$ cat src/rtl/lsu_byte_sequencer.sv
// Serialises one load/store into little-endian byte accesses with range/encoding fault checks.
// Latency nbytes+1 cycles to resp_valid (fault: 1 cycle); no queueing, req_ready only in IDLE.
module lsu_byte_sequencer #(
  parameter int MEM_BYTES = 64,
  parameter int ADDR_W    = 64
) (
  input  logic              clk,
  input  logic              reset,
  input  logic              req_valid,
  output logic              req_ready,
  input  logic              req_write,
  input  logic [2:0]        req_funct3,
  input  logic [ADDR_W-1:0] req_addr,
  input  logic [63:0]       req_wdata,
  output logic              resp_valid,
  output logic [63:0]       resp_rdata,
  output logic              resp_fault,
  output logic [ADDR_W-1:0] mem_addr,
  output logic [7:0]        mem_wdata,
  output logic              mem_we,
  output logic              mem_re,
  input  logic [7:0]        mem_rdata
);

  typedef enum logic [1:0] {IDLE, XFER, RESP} state_t;

  localparam logic [ADDR_W:0] MEM_LIMIT = (ADDR_W+1)'(MEM_BYTES);

  state_t       state;
  logic         is_write;
  logic         sext;
  logic [3:0]   nbytes;
  logic [2:0]   idx;
  logic [55:0]  wdata_sh;
  logic [63:0]  asm_q;
  logic [63:0]  asm_next;
  logic [3:0]   req_nbytes;
  logic [ADDR_W:0] req_end;
  logic         req_fault;
  logic         last_byte;

  function automatic logic [63:0] extend(input logic [63:0] d, input logic [3:0] nb,
                                         input logic sx);
    case (nb)
      4'd1:    return {{56{sx & d[7]}},  d[7:0]};
      4'd2:    return {{48{sx & d[15]}}, d[15:0]};
      4'd4:    return {{32{sx & d[31]}}, d[31:0]};
      default: return d;
    endcase
  endfunction

  assign req_ready = (state == IDLE) && !reset;

  // The extra top bit keeps addr+nbytes from wrapping past the range check.
  always_comb begin
    req_nbytes = 4'd1 << req_funct3[1:0];
    req_end    = {1'b0, req_addr} + (ADDR_W+1)'(req_nbytes);
    req_fault  = (req_funct3 == 3'b111) || (req_write && req_funct3[2]) ||
                 (req_end > MEM_LIMIT);
    last_byte  = ({1'b0, idx} == (nbytes - 4'd1));
    asm_next   = asm_q;
    asm_next[{idx, 3'b000} +: 8] = mem_rdata;
  end

  always_ff @(posedge clk) begin
    if (reset) begin
      state      <= IDLE;
      is_write   <= 1'b0;
      sext       <= 1'b0;
      nbytes     <= 4'd0;
      idx        <= 3'd0;
      wdata_sh   <= '0;
      asm_q      <= '0;
      resp_valid <= 1'b0;
      resp_fault <= 1'b0;
      resp_rdata <= '0;
      mem_addr   <= '0;
      mem_wdata  <= '0;
      mem_we     <= 1'b0;
      mem_re     <= 1'b0;
    end else begin
      case (state)
        IDLE: begin
          resp_valid <= 1'b0;
          if (req_valid) begin
            is_write   <= req_write;
            nbytes     <= req_nbytes;
            sext       <= ~req_funct3[2];
            idx        <= 3'd0;
            asm_q      <= '0;
            resp_rdata <= '0;
            if (req_fault) begin
              resp_valid <= 1'b1;
              resp_fault <= 1'b1;
              state      <= RESP;
            end else begin
              mem_addr   <= req_addr;
              mem_wdata  <= req_wdata[7:0];
              wdata_sh   <= req_wdata[63:8];
              mem_we     <= req_write;
              mem_re     <= ~req_write;
              resp_fault <= 1'b0;
              state      <= XFER;
            end
          end
        end
        XFER: begin
          if (!is_write) asm_q <= asm_next;
          if (last_byte) begin
            mem_we     <= 1'b0;
            mem_re     <= 1'b0;
            resp_valid <= 1'b1;
            resp_rdata <= is_write ? 64'd0 : extend(asm_next, nbytes, sext);
            state      <= RESP;
          end else begin
            idx       <= idx + 3'd1;
            mem_addr  <= mem_addr + ADDR_W'(1);
            mem_wdata <= wdata_sh[7:0];
            wdata_sh  <= wdata_sh >> 8;
          end
        end
        RESP: begin
          resp_valid <= 1'b0;
          resp_fault <= 1'b0;
          resp_rdata <= '0;
          state      <= IDLE;
        end
        default: state <= IDLE;
      endcase
    end
  end

endmodule
$ cat config.mk
export PLATFORM = ihp-sg13g2
export DESIGN_NAME = lsu_byte_sequencer
export DESIGN_NICKNAME = d
export VERILOG_FILES = /design/src/rtl/lsu_byte_sequencer.sv
export SDC_FILE = /design/constraint.sdc
export NUM_CORES = 1
export LEC_CHECK = 0
export BUFFER_PORTS_ARGS = -buffer_cell sg13g2_buf_2
export CORE_MARGIN = 20
export CORE_UTILIZATION = 25
export DETAILED_ROUTE_END_ITERATION = 7
export GPL_ROUTABILITY_DRIVEN = 0
export PLACE_DENSITY_LB_ADDON = 0.2
export SLEW_MARGIN = 20
export SYNTH_ARGS = -nofsm -noshare
export SYNTH_HDL_FRONTEND = slang
export SYNTH_SLANG_ARGS = --single-unit
$ cat constraint.sdc
create_clock -name clk -period 4.02 [get_ports clk]
set_input_delay 0 -clock clk [delete_from_list [all_inputs] [get_ports clk]]
set_output_delay 0 -clock clk [all_outputs]
set_load 0.02 [all_outputs]
==> flow_metrics.py <==
metrics = {
    "outcome": {
        "run_status": "completed",
    },
    "die": {
        "die_h_um": 390,
        "core_um2": 120000,
        "pin_count": 284,
        "tapcell.inserted": 0,
        "rows": 91,
        "die_w_um": 390,
        "die_area_um2": 152000,
        "initial_core_util": 0.255,
    },
    "global_route": {
        "grt_overflow": 0,
        "grt_pass1_vias": 17000,
        "track_usage": 0.0749,
        "antenna_found_initial": 1,
        "grt_max_degree": 9,
        "grt_pass1_wl_mm": 131,
    },
    "sta": {
        "slew_headroom": 0.657,
        "finalHoldViolations": 0,
        "max_freq_ghz": 0.336,
        "worst_pin_slew_ns": 0.861,
        "drv_fanout": 0,
        "fin_crit_ns": 2.97,
        "finalMaxSlewViolations": 0,
        "setup_tns_ns": 0,
        "rsz0062_at_grt": "no",
        "finalCritPeriodShare": 0.740,
        "setup_viol": 0,
        "fin_worst_skew_ns": 0.0138,
    },
    "logic_synthesis": {
        "avgSynthCellArea_um2": 15.0,
        "yosysTopAreaCell": "dfrbpq_1",
        "synth_area_leaders": "dfrbpq_1 (43%), buf_1 (4.8%), nor3_1 (4.7%), mux2_1 (4.6%), o21ai_1 (4.4%)",
        "synth_comb_area_leader": "simple AND/OR/NAND/NOR gates",
        "yosys.area_share.simple": 0.265,
        "yosys.cell_count.top_type": "dfrbpq_1",
        "syn_area_um2": 30700,
        "synthMuxAreaShare": 0.0456,
        "ys_ff_latch": 271,
        "synthTopCellsByCount": "dfrbpq_1 (271), buf_1 (201), nand2_1 (179), nor2_1 (166), nor3_1 (158)",
        "seq_area_frac_synth": 0.433,
        "syn_inst": 2041,
        "synth_compound_area_frac": 0.158,
        "synth-xor-area-share": 0.00568,
        "yosys_most_used_dff": "dfrbpq_1",
        "ys_types": 36,
        "yosysWarnings": 1,
        "netlist.area_leader.share": 0.433,
    },
    "placed_design": {
        "dp_cells": 2553,
        "dpl.hpwl_mm": 73.2,
        "io_buffers": 283,
    },
    "critical_path": {
        "cp.arrival_ns": 3.14,
        "path_class": "primary input to flip-flop",
        "r2r-start": "idx[0]",
        "r2r_slack_ns": 1.44,
        "cp_max_fo": 8,
        "r2r-end": "resp_rdata[35]",
        "reg2reg_depth": 13,
        "critical_path_required_ns": 4.18,
        "end_kind": "flip-flop",
        "startpoint_type": "primary input",
    },
    "final_layout": {
        "layoutNonFillerInstCount": 2675,
        "final_nets": 2813,
        "area_growth_pct": 22.9,
        "drive_above_1_share": 0.133,
        "antennaDiodeCount": 0,
    },
    "cts": {
        "clock_latency_ns": 0.29,
        "cts-htree-levels": 3,
        "cts.sinks": 271,
        "clk_pin_slew_worst_paths_ns": 0.03,
        "cts-root-buf": "buf_16",
        "cts_tree": "done",
        "clockBufferDepth": 3,
        "cts_setup_buffers": 0,
        "cts_buffers": 43,
    },
    "pwr": {
        "p_leak_nw": 5330,
        "p_per_area_nw_per_um2": 181,
        "total_power_mw": 6.81,
        "ir_drop_uv": 4980,
    },
    "min_path": {
        "hold_class": "primary input to flip-flop",
        "holdPathStages": 4,
        "min_from": "req_wdata[16]",
        "holdPathEnd": "wdata_sh[8]",
    },
    "route": {
        "drt_iter0_markers": 875,
        "vias_per_cell": 6.07,
        "vias": 16300,
        "drc_errors": 0,
        "routedWlPerCell_um": 33.8,
        "ant_nets": 0,
        "wl_mm": 90.5,
        "first_pass_iters": 5,
    },
    "job": {
        "maxCapViolations": 0,
    },
}
## report_power, final
group | internal, mW | total [mW] | switching (mW)
sequential | 3.69 | 3.71 | 0.0132
combinational | 0.153 | 0.396 | 0.243
clock | 1.77 | 2.71 | 0.932
## flip-flops by register name (all words and copies together), names as in the netlist
signal,flops
resp_valid,1
sext,1
wdata_sh,56
state,2
mem_re,1
resp_rdata,64
nbytes,4
resp_fault,1
asm_q,64
mem_wdata,8
idx,3
mem_addr,64
is_write,1
mem_we,1
## placed cells by master (no fill, tap or decap), types with 14 or more instances in the layout
cell           netlist  final
buf_1              201    224
nor2_1             166    166
or2_1               14     14
a221oi_1            86     86
dlygate4sd3_1        0     72
inv_1               48     49
a21oi_1            142    142
nor2b_1             23     23
tiehi                1    271
and2_1              81     81
a21o_1              29     29
buf_16               6     49
dfrbpq_1           271    271
nor3_1             158    158
nand2b_1            36     36
a22oi_1             54     54
nor4_1              24     24
nand3_1             87     87
nand4_1             53     53
nand2_1            179    179
o21ai_1            147    147
buf_2               33    287
and3_1              20     20
mux2_1              77     77
## logic make-up (layout without fill, tap and decap cells)
family | count (synthesis) | in the layout
simple gates | 904 | 904
xor+xnor | 12 | 12
mux | 77 | 77
flops | 271 | 271
buf+inv | 317 | 681
compound gates | 459 | 459
other cells | 1 | 271
## per-stage QoR
| step | util | setup slack, ns | hold WS [ns] | area, um^2 |
|---|---|---|---|---|
| 2_1_floorplan | - | 2.03 | 0.106 | 32600 |
| 3_3_place_gp | 0.285 | 1.24 | 0.191 | 34300 |
| 3_5_place_dp | 0.285 | 1.14 | 0.193 | 34300 |
| 4_1_cts | 0.313 | 1.05 | 0.00100 | 37700 |
| 5_1_grt | 0.313 | 0.834 | 0.0199 | 37700 |
| 6_report | 0.313 | 1.05 | 0.0399 | 37700 |
## layer usage
| layer | track usage | part of all wire | up-vias | wire length (um) |
|---|---|---|---|---|
| Metal5 | 0.000398 | 0.0021 | - | 193 |
| Metal4 | 0.00169 | 0.022 | 10 | 1980 |
| Metal3 | 0.131 | 0.48 | 270 | 43300 |
| Metal2 | 0.170 | 0.50 | 7574 | 44900 |
| Metal1 | - | - | 8396 | - |
## what timing repair did
item                                   in CTS  in global routing
endpoints found under the hold margin      74                  0
gates resized for setup                     0                  0
hold buffers                               72                  0
setup endpoints to repair                   0                  0
## cell type report
class                           count  area [um^2]
Clock buffer                       49         2220
Sequential cell                   271        13300
Inverter                           48          261
Fill cell                        8088        82700
Tie cell                          271         1970
Timing Repair Buffer              583         5410
Clock inverter                      1         5.44
Multi-Input combinational cell   1452        14500
## critical path, stage by stage
cell and delay, ns:
dlygate4sd3_1 0.39, buf_2 0.13, o21ai_1 0.11, nor2_1 0.13, o21ai_1 0.41, buf_2 0.22, nor4_1 0.05, o21ai_1 0.10
nand4_1 0.13, or4_1 0.29, or4_1 0.37, buf_1 0.19, buf_1 0.19, buf_1 0.19, or3_1 0.18, nand4_1 0.05
## worst max-delay path by stage
| stage | start | endpoint | slack [ns] |
|---|---|---|---|
| floorplan | req_addr[21] | mem_addr[50] | 2.03 |
| global route | req_addr[25] | mem_addr[25] | 0.83 |
| detailed placement | req_addr[14] | wdata_sh[32] | 1.14 |
| finish | req_addr[2] | mem_addr[24] | 1.05 |
| CTS | req_addr[25] | wdata_sh[32] | 1.05 |
| global placement | req_addr[4] | mem_addr[25] | 1.24 |
No activity file was read; power rests on OpenSTA's default activity.
